$ cat src/rtl/if_id_stage_pkg.sv
// Shared decode constants for the IF/ID stage: opcodes, NOP word, field positions.
package if_id_stage_pkg;

    localparam logic [5:0] OP_RTYPE = 6'h00;
    localparam logic [5:0] OP_BEQ   = 6'h04;
    localparam logic [5:0] OP_BNE   = 6'h05;
    localparam logic [5:0] OP_SB    = 6'h28;
    localparam logic [5:0] OP_SH    = 6'h29;
    localparam logic [5:0] OP_SW    = 6'h2B;
    localparam logic [5:0] OP_LW    = 6'h23;

    // sll $0,$0,0
    localparam logic [31:0] NOP_WORD_DEF = 32'h0000_0000;

    localparam int OPC_LSB = 26;
    localparam int RS_LSB  = 21;
    localparam int RT_LSB  = 16;
    localparam int RD_LSB  = 11;
    localparam int SH_LSB  = 6;
    localparam int FN_LSB  = 0;

    // True when the instruction sources Rt as an operand (R-type, branches, stores).
    function automatic logic reads_rt(input logic [5:0] op);
        case (op)
            OP_RTYPE, OP_BEQ, OP_BNE, OP_SB, OP_SH, OP_SW: reads_rt = 1'b1;
            default:                                      reads_rt = 1'b0;
        endcase
    endfunction

endpackage

$ cat src/rtl/if_id_stage_if.sv
// IF/ID stage bus: fetch inputs, hazard inputs, held instruction and decode fields.
interface if_id_stage_if #(parameter int CNT_WIDTH = 16);

    logic [31:0]          Instr_in;
    logic [31:0]          PCPlus4_in;
    logic                 Flush;
    logic                 Hold;
    logic                 IDEX_MemRead;
    logic [4:0]           IDEX_Rt;

    logic [31:0]          Instr_out;
    logic [31:0]          PCPlus4_out;
    logic                 Valid_out;
    logic [5:0]           Opcode;
    logic [4:0]           Rs;
    logic [4:0]           Rt;
    logic [4:0]           Rd;
    logic [4:0]           Shamt;
    logic [5:0]           Funct;
    logic [15:0]          Imm16;
    logic                 Stall;
    logic [CNT_WIDTH-1:0] StallCount;

    modport master (
        output Instr_in, PCPlus4_in, Flush, Hold, IDEX_MemRead, IDEX_Rt,
        input  Instr_out, PCPlus4_out, Valid_out, Opcode, Rs, Rt, Rd, Shamt,
               Funct, Imm16, Stall, StallCount
    );

    modport slave (
        input  Instr_in, PCPlus4_in, Flush, Hold, IDEX_MemRead, IDEX_Rt,
        output Instr_out, PCPlus4_out, Valid_out, Opcode, Rs, Rt, Rd, Shamt,
               Funct, Imm16, Stall, StallCount
    );

endinterface

$ cat src/rtl/if_id_stage_hazard_detect.sv
// Load-use hazard detection: stall when the load in EX writes a register the
// held instruction reads. Purely combinational; the bubble clears it next cycle.
module hazard_detect
    import if_id_stage_pkg::*;
(
    input  logic       valid,
    input  logic [5:0] opcode,
    input  logic [4:0] rs,
    input  logic [4:0] rt,
    input  logic       idex_memread,
    input  logic [4:0] idex_rt,
    output logic       stall
);

    logic rs_hit;
    logic rt_hit;

    // $0 is never a real dependency, so a zero load destination never stalls.
    always_comb begin
        rs_hit = (idex_rt == rs);
        rt_hit = reads_rt(opcode) && (idex_rt == rt);
        stall  = valid && idex_memread && (idex_rt != 5'd0) && (rs_hit || rt_hit);
    end

endmodule

$ cat src/rtl/if_id_stage.sv
// IF/ID pipeline register with decode field split, load-use stall and a
// saturating stall-cycle counter.
module if_id_stage
    import if_id_stage_pkg::*;
#(
    parameter logic [31:0] NOP_WORD  = NOP_WORD_DEF,
    parameter int          CNT_WIDTH = 16
) (
    input logic         Clk,
    input logic         Reset,
    if_id_stage_if.slave bus
);

    logic [31:0]          instr_q;
    logic [31:0]          pc4_q;
    logic                 valid_q;
    logic [CNT_WIDTH-1:0] cnt_q;
    logic                 stall;
    logic                 freeze;

    assign freeze = stall | bus.Hold;

    hazard_detect u_hazard (
        .valid        (valid_q),
        .opcode       (instr_q[OPC_LSB +: 6]),
        .rs           (instr_q[RS_LSB  +: 5]),
        .rt           (instr_q[RT_LSB  +: 5]),
        .idex_memread (bus.IDEX_MemRead),
        .idex_rt      (bus.IDEX_Rt),
        .stall        (stall)
    );

    // Pipeline register: Flush beats a freeze so a squashed slot never lingers.
    always_ff @(posedge Clk) begin
        if (Reset) begin
            instr_q <= NOP_WORD;
            pc4_q   <= 32'd0;
            valid_q <= 1'b0;
        end else if (bus.Flush) begin
            instr_q <= NOP_WORD;
            pc4_q   <= bus.PCPlus4_in;
            valid_q <= 1'b0;
        end else if (!freeze) begin
            instr_q <= bus.Instr_in;
            pc4_q   <= bus.PCPlus4_in;
            valid_q <= 1'b1;
        end
    end

    // Stall-cycle counter, sticks at all-ones; flush-coincident stalls still count.
    always_ff @(posedge Clk) begin
        if (Reset)
            cnt_q <= '0;
        else if (freeze && (cnt_q != {CNT_WIDTH{1'b1}}))
            cnt_q <= cnt_q + 1'b1;
    end

    assign bus.Instr_out   = instr_q;
    assign bus.PCPlus4_out = pc4_q;
    assign bus.Valid_out   = valid_q;
    assign bus.Opcode      = instr_q[OPC_LSB +: 6];
    assign bus.Rs          = instr_q[RS_LSB  +: 5];
    assign bus.Rt          = instr_q[RT_LSB  +: 5];
    assign bus.Rd          = instr_q[RD_LSB  +: 5];
    assign bus.Shamt       = instr_q[SH_LSB  +: 5];
    assign bus.Funct       = instr_q[FN_LSB  +: 6];
    assign bus.Imm16       = instr_q[15:0];
    assign bus.Stall       = stall;
    assign bus.StallCount  = cnt_q;

endmodule

$ cat src/flat_wrapper.sv
// flat-port wrapper written by rule: the top's interface ports become plain ports
module if_id_stage_flat import if_id_stage_pkg::*;
#(
    parameter logic [31:0] NOP_WORD  = NOP_WORD_DEF,
    parameter int          CNT_WIDTH = 16
)
  (Clk, Reset, bus_Instr_in, bus_PCPlus4_in, bus_Flush, bus_Hold, bus_IDEX_MemRead, bus_IDEX_Rt, bus_Instr_out, bus_PCPlus4_out, bus_Valid_out, bus_Opcode, bus_Rs, bus_Rt, bus_Rd, bus_Shamt, bus_Funct, bus_Imm16, bus_Stall, bus_StallCount);
  if_id_stage_if #(.CNT_WIDTH(CNT_WIDTH)) bus_i ();
  input logic Clk;
  input logic Reset;
  input wire logic [$bits(bus_i.Instr_in)-1:0] bus_Instr_in;
  input wire logic [$bits(bus_i.PCPlus4_in)-1:0] bus_PCPlus4_in;
  input wire logic [$bits(bus_i.Flush)-1:0] bus_Flush;
  input wire logic [$bits(bus_i.Hold)-1:0] bus_Hold;
  input wire logic [$bits(bus_i.IDEX_MemRead)-1:0] bus_IDEX_MemRead;
  input wire logic [$bits(bus_i.IDEX_Rt)-1:0] bus_IDEX_Rt;
  output wire logic [$bits(bus_i.Instr_out)-1:0] bus_Instr_out;
  output wire logic [$bits(bus_i.PCPlus4_out)-1:0] bus_PCPlus4_out;
  output wire logic [$bits(bus_i.Valid_out)-1:0] bus_Valid_out;
  output wire logic [$bits(bus_i.Opcode)-1:0] bus_Opcode;
  output wire logic [$bits(bus_i.Rs)-1:0] bus_Rs;
  output wire logic [$bits(bus_i.Rt)-1:0] bus_Rt;
  output wire logic [$bits(bus_i.Rd)-1:0] bus_Rd;
  output wire logic [$bits(bus_i.Shamt)-1:0] bus_Shamt;
  output wire logic [$bits(bus_i.Funct)-1:0] bus_Funct;
  output wire logic [$bits(bus_i.Imm16)-1:0] bus_Imm16;
  output wire logic [$bits(bus_i.Stall)-1:0] bus_Stall;
  output wire logic [$bits(bus_i.StallCount)-1:0] bus_StallCount;
  assign bus_i.Instr_in = bus_Instr_in;
  assign bus_i.PCPlus4_in = bus_PCPlus4_in;
  assign bus_i.Flush = bus_Flush;
  assign bus_i.Hold = bus_Hold;
  assign bus_i.IDEX_MemRead = bus_IDEX_MemRead;
  assign bus_i.IDEX_Rt = bus_IDEX_Rt;
  assign bus_Instr_out = bus_i.Instr_out;
  assign bus_PCPlus4_out = bus_i.PCPlus4_out;
  assign bus_Valid_out = bus_i.Valid_out;
  assign bus_Opcode = bus_i.Opcode;
  assign bus_Rs = bus_i.Rs;
  assign bus_Rt = bus_i.Rt;
  assign bus_Rd = bus_i.Rd;
  assign bus_Shamt = bus_i.Shamt;
  assign bus_Funct = bus_i.Funct;
  assign bus_Imm16 = bus_i.Imm16;
  assign bus_Stall = bus_i.Stall;
  assign bus_StallCount = bus_i.StallCount;
  if_id_stage #(.NOP_WORD(NOP_WORD), .CNT_WIDTH(CNT_WIDTH)) u_core (.Clk(Clk), .Reset(Reset), .bus(bus_i));
endmodule
$ cat config.mk
export PLATFORM = asap7
export DESIGN_NAME = if_id_stage_flat
export DESIGN_NICKNAME = d
export VERILOG_FILES = /design/src/rtl/if_id_stage_pkg.sv /design/src/rtl/if_id_stage_if.sv /design/src/rtl/if_id_stage_hazard_detect.sv /design/src/rtl/if_id_stage.sv /design/src/flat_wrapper.sv
export SDC_FILE = /design/constraint.sdc
export NUM_CORES = 1
export LEC_CHECK = 0
export BUFFER_PORTS_ARGS = -buffer_cell BUFx2_ASAP7_75t_R
export CORE_UTILIZATION = 35
export CORNER = TC
export CTS_CLUSTER_DIAMETER = 20
export DETAILED_ROUTE_END_ITERATION = 10
export SLEW_MARGIN = 0
export SYNTH_ARGS = -nofsm -noshare
export SYNTH_HDL_FRONTEND = slang
export SYNTH_SLANG_ARGS = --single-unit
$ cat constraint.sdc
# times in ps, capacitances in fF
create_clock -name Clk -period 420 [get_ports Clk]
set_input_delay 126 -clock Clk [delete_from_list [all_inputs] [get_ports Clk]]
set_output_delay 126 -clock Clk [all_outputs]
set_load 0.5 [all_outputs]
$ cat asap7_excerpts/config.mk
# From asap7/config.mk (excerpt)
# A value set with ?= is a default, which the design's own settings replace.
export DONT_USE_CELLS          = *x1p*_ASAP7* *xp*_ASAP7*
export DONT_USE_CELLS          += SDF* ICG*
export IO_PLACER_H             ?= M4
export IO_PLACER_V             ?= M5
export PLACE_DENSITY ?= 0.60
export MIN_ROUTING_LAYER       ?= M2
export MIN_CLK_ROUTING_LAYER   ?= M4
export MAX_ROUTING_LAYER       ?= M7
$ cat asap7_excerpts/tech.lef
# From asap7/lef/asap7_tech_1x_201209.lef (excerpt)
LAYER M1
  TYPE ROUTING ;
  DIRECTION VERTICAL ;
  PITCH 0.036 ;
  WIDTH 0.018 ;
END M1
LAYER M2
  TYPE ROUTING ;
  DIRECTION HORIZONTAL ;
  WIDTH 0.018 ;
  PITCH 0.045 0.036 ;
END M2
LAYER M3
  TYPE ROUTING ;
  DIRECTION VERTICAL ;
  PITCH 0.036 ;
  WIDTH 0.018 ;
END M3
LAYER M4
  TYPE ROUTING ;
  DIRECTION HORIZONTAL ;
  PITCH 0.048 ;
  WIDTH 0.024 ;
END M4
LAYER M5
  TYPE ROUTING ;
  DIRECTION VERTICAL ;
  PITCH 0.048 ;
  WIDTH 0.024 ;
END M5
LAYER M6
  TYPE ROUTING ;
  DIRECTION HORIZONTAL ;
  PITCH 0.064 ;
  WIDTH 0.032 ;
END M6
LAYER M7
  TYPE ROUTING ;
  DIRECTION VERTICAL ;
  PITCH 0.064 ;
  WIDTH 0.032 ;
  TYPE ROUTING ;
  DIRECTION VERTICAL ;
END M7
# From asap7/lef/asap7sc7p5t_28_R_1x_220121a.lef (excerpt)
SITE asap7sc7p5t
  CLASS CORE ;
  SIZE 0.054 BY 0.270 ;
END asap7sc7p5t
$ cat asap7_excerpts/setRC.tcl
# From asap7/setRC.tcl (excerpt)
# Resistance in kohm and capacitance in fF, per um of wire. Final timing uses extracted values instead.
set_layer_rc -layer M2 -resistance 4.62311E-02 -capacitance 1.84542E-01
set_layer_rc -layer M3 -resistance 3.63251E-02 -capacitance 1.53955E-01
set_layer_rc -layer M4 -resistance 2.03083E-02 -capacitance 1.89434E-01
set_layer_rc -layer M5 -resistance 1.93005E-02 -capacitance 1.71593E-01
set_layer_rc -layer M6 -resistance 1.18619E-02 -capacitance 1.76146E-01
set_layer_rc -layer M7 -resistance 1.25311E-02 -capacitance 1.47030E-01
set_wire_rc -signal -resistance 3.23151E-02 -capacitance 1.73323E-01
set_wire_rc -clock -resistance 5.13971E-02 -capacitance 1.44549E-01
$ cat asap7_excerpts/cells.lib
/* Excerpt of the cell library that the flow read, with its values unchanged. Cells: for some kinds
   of gate, the type with the most instances after synthesis. It also covers part of the worst setup
   path after synthesis. Some of that path's arcs have their delay table, in full. Where several
   tables fit an arc's edges, the slowest sets its delay; tables that set no delay on this path are
   left out. Further tables are examples, with their first few index points only. Units and nominal
   conditions, the same in each file, are given once. Everything else is left out. */
/* asap7/lib/NLDM/asap7sc7p5t_INVBUF_RVT_TT_nldm_220122.lib.gz */
library (asap7sc7p5t_INVBUF_RVT_TT_nldm_211120) {
  delay_model : table_lookup;
  capacitive_load_unit (1,ff);
  leakage_power_unit : "1pW";
  time_unit : "1ps";
  voltage_unit : "1V";
  nom_temperature : 25;
  nom_voltage : 0.7;
  operating_conditions (PVT_0P7V_25C) {
    process : 1;
    temperature : 25;
    voltage : 0.7;
  }
  cell (BUFx2_ASAP7_75t_R) {
    area : 0.0729;
    leakage_power () {
      value : 136.426;
    }
    pin (Y) {
      direction : output;
      function : "A";
    }
    pin (A) {
      direction : input;
      capacitance : 0.534279;
    }
  }
  cell (INVx1_ASAP7_75t_R) {
    area : 0.04374;
    leakage_power () {
      value : 51.1588;
    }
    pin (Y) {
      direction : output;
      function : "!A";
    }
    pin (A) {
      direction : input;
      capacitance : 0.619928;
    }
  }
}
/* asap7/lib/NLDM/asap7sc7p5t_OA_RVT_TT_nldm_211120.lib.gz */
library (asap7sc7p5t_OA_RVT_TT_nldm_211120) {
  lu_table_template (delay_template_7x7_x1) {
    variable_1 : input_net_transition;
    variable_2 : total_output_net_capacitance;
  }
  cell (OA21x2_ASAP7_75t_R) {
    area : 0.10206;
    leakage_power () {
      value : 177.822;
    }
    pin (Y) {
      direction : output;
      function : "(A1 * B) + (A2 * B)";
    }
    pin (A1) {
      direction : input;
      capacitance : 0.554684;
    }
    pin (A2) {
      direction : input;
      capacitance : 0.584891;
    }
    pin (B) {
      direction : input;
      capacitance : 0.572654;
    }
  }
  cell (OAI21x1_ASAP7_75t_R) {
    area : 0.11664;
    pin (Y) {
      direction : output;
      function : "(!A1 * !A2) + (!B)";
      timing () {
        related_pin : "B";
        timing_sense : negative_unate;
        timing_type : combinational;
        when : "(!A1 * A2)";
        cell_fall (delay_template_7x7_x1) {
          index_1 ("5, 10, 20, 40, 80, 160, 320");
          index_2 ("0.72, 1.44, 2.88, 5.76, 11.52, 23.04, 46.08");
          values ( \
            "8.22744, 10.3949, 14.5718, 22.8155, 39.2879, 71.8663, 137.19", \
            "9.81541, 11.8825, 16.1018, 24.424, 40.7615, 73.4679, 138.733", \
            "12.418, 15.0063, 19.373, 27.5656, 44.0847, 76.5652, 142.019", \
            "15.9785, 19.4435, 25.0625, 34.3845, 50.7779, 83.1818, 148.368", \
            "20.6534, 25.3402, 32.9824, 45.1841, 64.108, 96.8758, 162.109", \
            "26.772, 32.9743, 43.1117, 59.5788, 85.2036, 123.983, 189.428", \
            "34.6669, 42.8067, 56.4126, 78.2367, 112.787, 164.733, 242.815" \
          );
        }
      }
    }
    pin (A1) {
      direction : input;
      capacitance : 1.1124;
    }
    pin (A2) {
      direction : input;
      capacitance : 0.952497;
    }
    pin (B) {
      direction : input;
      capacitance : 1.25069;
    }
  }
}
/* asap7/lib/NLDM/asap7sc7p5t_SEQ_RVT_TT_nldm_220123.lib */
library (asap7sc7p5t_SEQ_RVT_TT_nldm_220123) {
  power_lut_template (passive_power_template_7x1) {
    variable_1 : input_transition_time;
  }
  cell (DFFHQNx1_ASAP7_75t_R) {
    area : 0.2916;
    leakage_power () {
      value : 229.737;
    }
    pin (QN) {
      direction : output;
      function : "IQN";
    }
    pin (CLK) {
      direction : input;
      capacitance : 0.474736;
      internal_power () {
        when : "(!D * !QN)";
        fall_power (passive_power_template_7x1) {
          index_1 ("5, 10");
          values ( \
            "0.573837, 0.570405" \
          );
        }
      }
    }
    pin (D) {
      direction : input;
      capacitance : 0.558822;
    }
    ff (IQN,IQNN) {
      clocked_on : "CLK";
      next_state : "!D";
    }
  }
}
/* asap7/lib/NLDM/asap7sc7p5t_SIMPLE_RVT_TT_nldm_211120.lib.gz */
library (asap7sc7p5t_SIMPLE_RVT_TT_nldm_211120) {
  lu_table_template (delay_template_7x7_x1) {
    variable_1 : input_net_transition;
    variable_2 : total_output_net_capacitance;
  }
  cell (OR5x2_ASAP7_75t_R) {
    area : 0.13122;
    pin (Y) {
      direction : output;
      function : "(A) + (B) + (C) + (D) + (E)";
      timing () {
        related_pin : "A";
        timing_sense : positive_unate;
        timing_type : combinational;
        cell_rise (delay_template_7x7_x1) {
          index_1 ("5, 10, 20, 40, 80, 160, 320");
          index_2 ("1.44, 2.88, 5.76, 11.52, 23.04, 46.08, 92.16");
          values ( \
            "19.4314, 22.911, 29.0601, 40.7287, 63.6308, 109.25, 200.358", \
            "21.1219, 24.5262, 30.683, 42.3246, 65.4071, 111.007, 202.086", \
            "24.6045, 28.062, 34.1937, 45.8273, 68.7299, 114.339, 205.47", \
            "30.6827, 34.1596, 40.3216, 51.9944, 74.889, 120.524, 211.643", \
            "38.7766, 42.4814, 48.7542, 60.4627, 83.4775, 129.069, 220.189", \
            "49.5149, 53.5617, 60.0863, 71.8961, 94.8052, 140.584, 231.665", \
            "62.964, 67.6424, 74.8029, 86.5666, 109.626, 155.244, 246.413" \
          );
        }
      }
    }
    pin (A) {
      direction : input;
      capacitance : 0.517105;
    }
    pin (B) {
      direction : input;
      capacitance : 0.469478;
    }
    pin (C) {
      direction : input;
      capacitance : 0.467634;
    }
    pin (D) {
      direction : input;
      capacitance : 0.469152;
    }
    pin (E) {
      direction : input;
      capacitance : 0.506193;
    }
  }
}
=== Cells and area after synthesis, for the excerpt's cell types ===
{| class="wikitable"
|+ Instances and area
! cell !! count !! area of all instances (µm²)
|-
| INVx1 || 112 || 4.899
|-
| DFFHQNx1 || 81 || 23.620
|-
| BUFx2 || 65 || 4.738
|-
| OA21x2 || 37 || 3.776
|-
| OAI21x1 || 5 || 0.583
|-
| OR5x2 || 1 || 0.131
|-
| types not in the excerpt (24) || 191 || 22.978
|-
| total || 492 || 60.726
|}

=== Worst setup path after synthesis, arc by arc ===
No wires, ideal clock.

* Path type: input to output
* Input arrival: 126.0 ps

{| class="wikitable"
|+ Arc by arc
! cell !! timing arc !! edge in and out !! input slew (ps) !! output load (fF) !! cell delay (ps)
|-
| OR5x1 || E to Y || fall to fall || 0.0 || 1.15 || 47.1
|-
| NAND3x1 || C to Y || fall to rise || 19.5 || 2.18 || 25.5
|-
| OR5x2 || A to Y || rise to rise || 32.7 || 2.06 || 30.0
|-
| OR2x2 || B to Y || rise to rise || 14.8 || 1.25 || 20.7
|-
| OAI21x1 || B to Y || rise to fall || 10.4 || 0.50 || 9.3
|}

* Arrival time: 258.6 ps
* Data required time: 294.0 ps
* Setup slack: 35.4 ps

==> key figures <==
Run status
  – Outcome: finished, final reports clean

Power
  – Leak pwr: 66.5 nW
  – Sw Share: 0.253
  – Comb power frac: 0.180
  – Sw Pwr: 0.121 mW
  – PD cells: ~6300 mW/mm2
  – Clock Power Share: 0.307
  – Maximum vdd drop: 1.57 mV
  – Reg power frac: 0.513
  – Internal power: ~0.36 mW

Critical path
  – Crit-path cells: BUFx2 -> OR5x1 -> NAND3x1 -> OR5x2 -> OR2x2 -> OAI21x1 -> BUFx3
  – Crit start category: input pin
  – CP arrival: between 200 and 300 ps
  – Critical R2R Capture: u_core.bus.PCPlus4_out[8]$_SDFFE_PP0P_
  – FF-to-FF Start: u_core.bus.Instr_out[17]$_SDFFE_PP0N_
  – R2R cell count: 7
  – Worst setup path category: in -> out
  – Crit path required time: 294 ps
  – Crit-path slowest cell: OR5x1
  – CP bufs+invs: 2
  – CP endpoint kind: output pin
  – CP delay by family, top: simple AND/OR/NAND/NOR gates
  – Max incr delay on CP: 50 ps
  – Reg2Reg Setup Slack: around 87 ps
  – Critical Path Fanout Max: 3

STA
  – Crit path time final: roughly 420 ps
  – Final TNS setup: 0 ps
  – Max Slew Vio Count: 0
  – Final Hold Fails: 0
  – Part of the cycle the worst path needs: 0.992
  – Final Worst Setup Slack: roughly 3.2 ps
  – Final setup viols: 0
  – Skew final: 4.57 ps
  – Fmax: roughly 2.4 GHz
  – Max-slew headroom: 0.688
  – Worst-Margin Slew: between 90 and 100 ps

Floorplanning
  – I/O pin count: 204
  – Die X: roughly 15 um
  – Row cnt: 48
  – Core area: 170 um2
  – Die Y-Extent: ~15 um
  – Starting Density: 0.357
  – Die area: around 230 um2

Drt
  – Total length of routed wires: roughly 1400 um
  – WL M4: between 100 and 150 um
  – DR top layer: M5
  – DR pass1 iterations: 4
  – Post-DRT Antenna Nets: 0
  – DR DRC count: 0
  – Wire length on M2: ~500 um
  – Vias/cell: slightly above 6
  – Drt wl/cell: between 1.5 and 2 um
  – Vias post-DR: between 4k and 5k
  – Initial DRC count: 94
  – Detailed-routed wire length on M3: between 600 and 700 um

Synth
  – Largest area contributor in the netlist: DFFHQNx1
  – Yosys cell types: 30
  – Most numerous cell in the Yosys netlist: INVx1
  – Syn nets: 566
  – Synth Flop Type: DFFHQNx1
  – Synth async-reset ratio: 0
  – Cell Area, Synth: slightly above 60 um2
  – Leading cell types by count after synthesis: INVx1, DFFHQNx1, BUFx2
  – Leading post-synthesis cells by cell area: DFFHQNx1, AOI211x1, INVx1
  – Seq/Total Area, Yosys: 0.389
  – Post-synth top area share: 0.389
  – Syn Inst Count: ~500
  – Synth Register Bits: slightly above 80
  – Syn_area_per_cell: 0.123 um2
  – Synth warn: 1

Placement
  – Final GP Congestion: approximately 0.55
  – Post-Place Cells: about 730
  – Port bufs: between 200 and 250
  – Hpwl dp: between 1000 and 1500 um
  – Placed cell areas: about 73 um2
  – Setup WS pre-CTS: around 1.6 ps

GRT
  – Tot GR Track Use: 0.0733
  – Grt total ovfl: 0
  – Via count of the first global-routing pass: about 4.7k
  – Largest net degree at the start of global routing: 34
  – First-pass GRT wire length: about 2200 um

Finish
  – Synthesis-to-finish area growth: 24.0%
  – Fraction of layout cells with a size suffix above 1: 0.554
  – Layout Nets: between 700 and 800
  – N_diodes: 0
  – Fin area: approximately 75 um2
  – FILL cells: between 900 and 1k
  – Fin cells: around 750
  – Fin util: 0.443

Min path
  – Worst Hold Path EP: u_core.bus.StallCount[15]$_SDFFE_PP0P_
  – Class of the worst hold path: reg -> reg
  – HP Start: u_core.bus.StallCount[15]$_SDFFE_PP0P_
  – Hold path depth: 1

Clocking
  – Clk buf depth: 2
  – H-tree Lvls: 3
  – CTS tree: built
  – TritonCTS Sinks: a little over 80
  – Clock Latency Late Sink: between 60 and 70 ps
  – Clock transition at the registers of the reported paths: 25 ps
  – Root buffer cell: BUFx4
  – CTS Buf Count: 9

Job
  – Max_cap viols: 0
-- layout make-up --
cell class | instances | area [um2] | area share
Clock buffer | 15 | 1.66 | 0.0221
Multi-Input combinational cell | 220 | 25.6 | 0.340
Clock inverter | 1 | 0.0729 | 0.000968
Timing Repair Buffer | 218 | 16.4 | 0.218
Inverter | 115 | 5.07 | 0.0674
Tap cell | 96 | 2.80 | 0.0372
Sequential cell | 81 | 23.6 | 0.314
-- worst max path at each step --
stage              startpoint   endpoint  slack, ps  depth (start not counted)
3_3_place_gp   bus_IDEX_Rt[1]  bus_Stall          2                          6
5_1_grt        bus_IDEX_Rt[3]  bus_Stall       -0.6                          7
2_1_floorplan  bus_IDEX_Rt[3]  bus_Stall         35                          5
4_1_cts        bus_IDEX_Rt[3]  bus_Stall          2                          7
3_5_place_dp   bus_IDEX_Rt[3]  bus_Stall          2                          7
6_report       bus_IDEX_Rt[3]  bus_Stall          3                          7
-- placed cells by master, fill, tap and decap left out, drive strengths merged, types with 2 or more instances in the layout --
cell	instances
AO21	13
INV	116
OR2	37
OA211	34
AND3	11
AO31	2
NAND2	5
OR5	3
XNOR2	9
AOI211	33
NOR2	8
OR3	5
OR4	10
OA21	37
BUF	233
AOI21	2
OAI21	5
AND2	2
DFFHQN	81
-- sequential cells by signal, indices dropped and copies added, names as in the netlist --
| register | flops |
|---|---|
| u_core.bus.Instr_out | 32 |
| u_core.bus.PCPlus4_out | 32 |
| u_core.bus.StallCount | 16 |
| u_core.bus.Valid_out | 1 |
-- layer usage --
metal / up-vias / GRT usage
M7: - / 0
M6: 0 / 0
M5: 0 / 0.0472
M4: 139 / 0.0295
M3: 290 / 0.137
M2: 2326 / 0.148
M1: 1834 / -
-- cells by family (layout without fill, tap and decap cells) --
| family | count (synthesis) | count (layout) | share of synthesized area |
|---|---|---|---|
| DFF | 81 | 81 | 0.389 |
| and+or+nand+nor | 84 | 84 | 0.131 |
| xor gates and xnor gates | 9 | 9 | 0.0245 |
| buffers and inverters | 191 | 349 | 0.189 |
| AOI/OAI and AO/OA | 127 | 127 | 0.267 |
-- repair_timing --
| item | 4_1_cts | 5_1_grt |
|---|---|---|
| setup buffers | 0 | 1 |
| gates resized for setup | 0 | 1 |
| setup endpoints to repair | 0 | 1 |
| hold buffers | 0 | 0 |
-- metrics by stage --
step           hold slack [ps]  power [mW]
3_5_place_dp              56.9       0.341
4_1_cts                   56.8       0.483
6_report                  57.1       0.478
5_1_grt                   59.0       0.494
3_3_place_gp              56.8       0.341
2_1_floorplan             54.7       0.313
-- power groups by stage --
stage,registers [mW],clock network (mW),logic (mW)
after floorplan,0.253,0,0.0592
after detailed placement,0.254,0,0.0869
after CTS,0.245,0.150,0.0872
after global routing,0.246,0.156,0.0915
final,0.245,0.146,0.0861
after global placement,0.254,0,0.0864
Note: power is estimated with default switching activity, not from simulation.
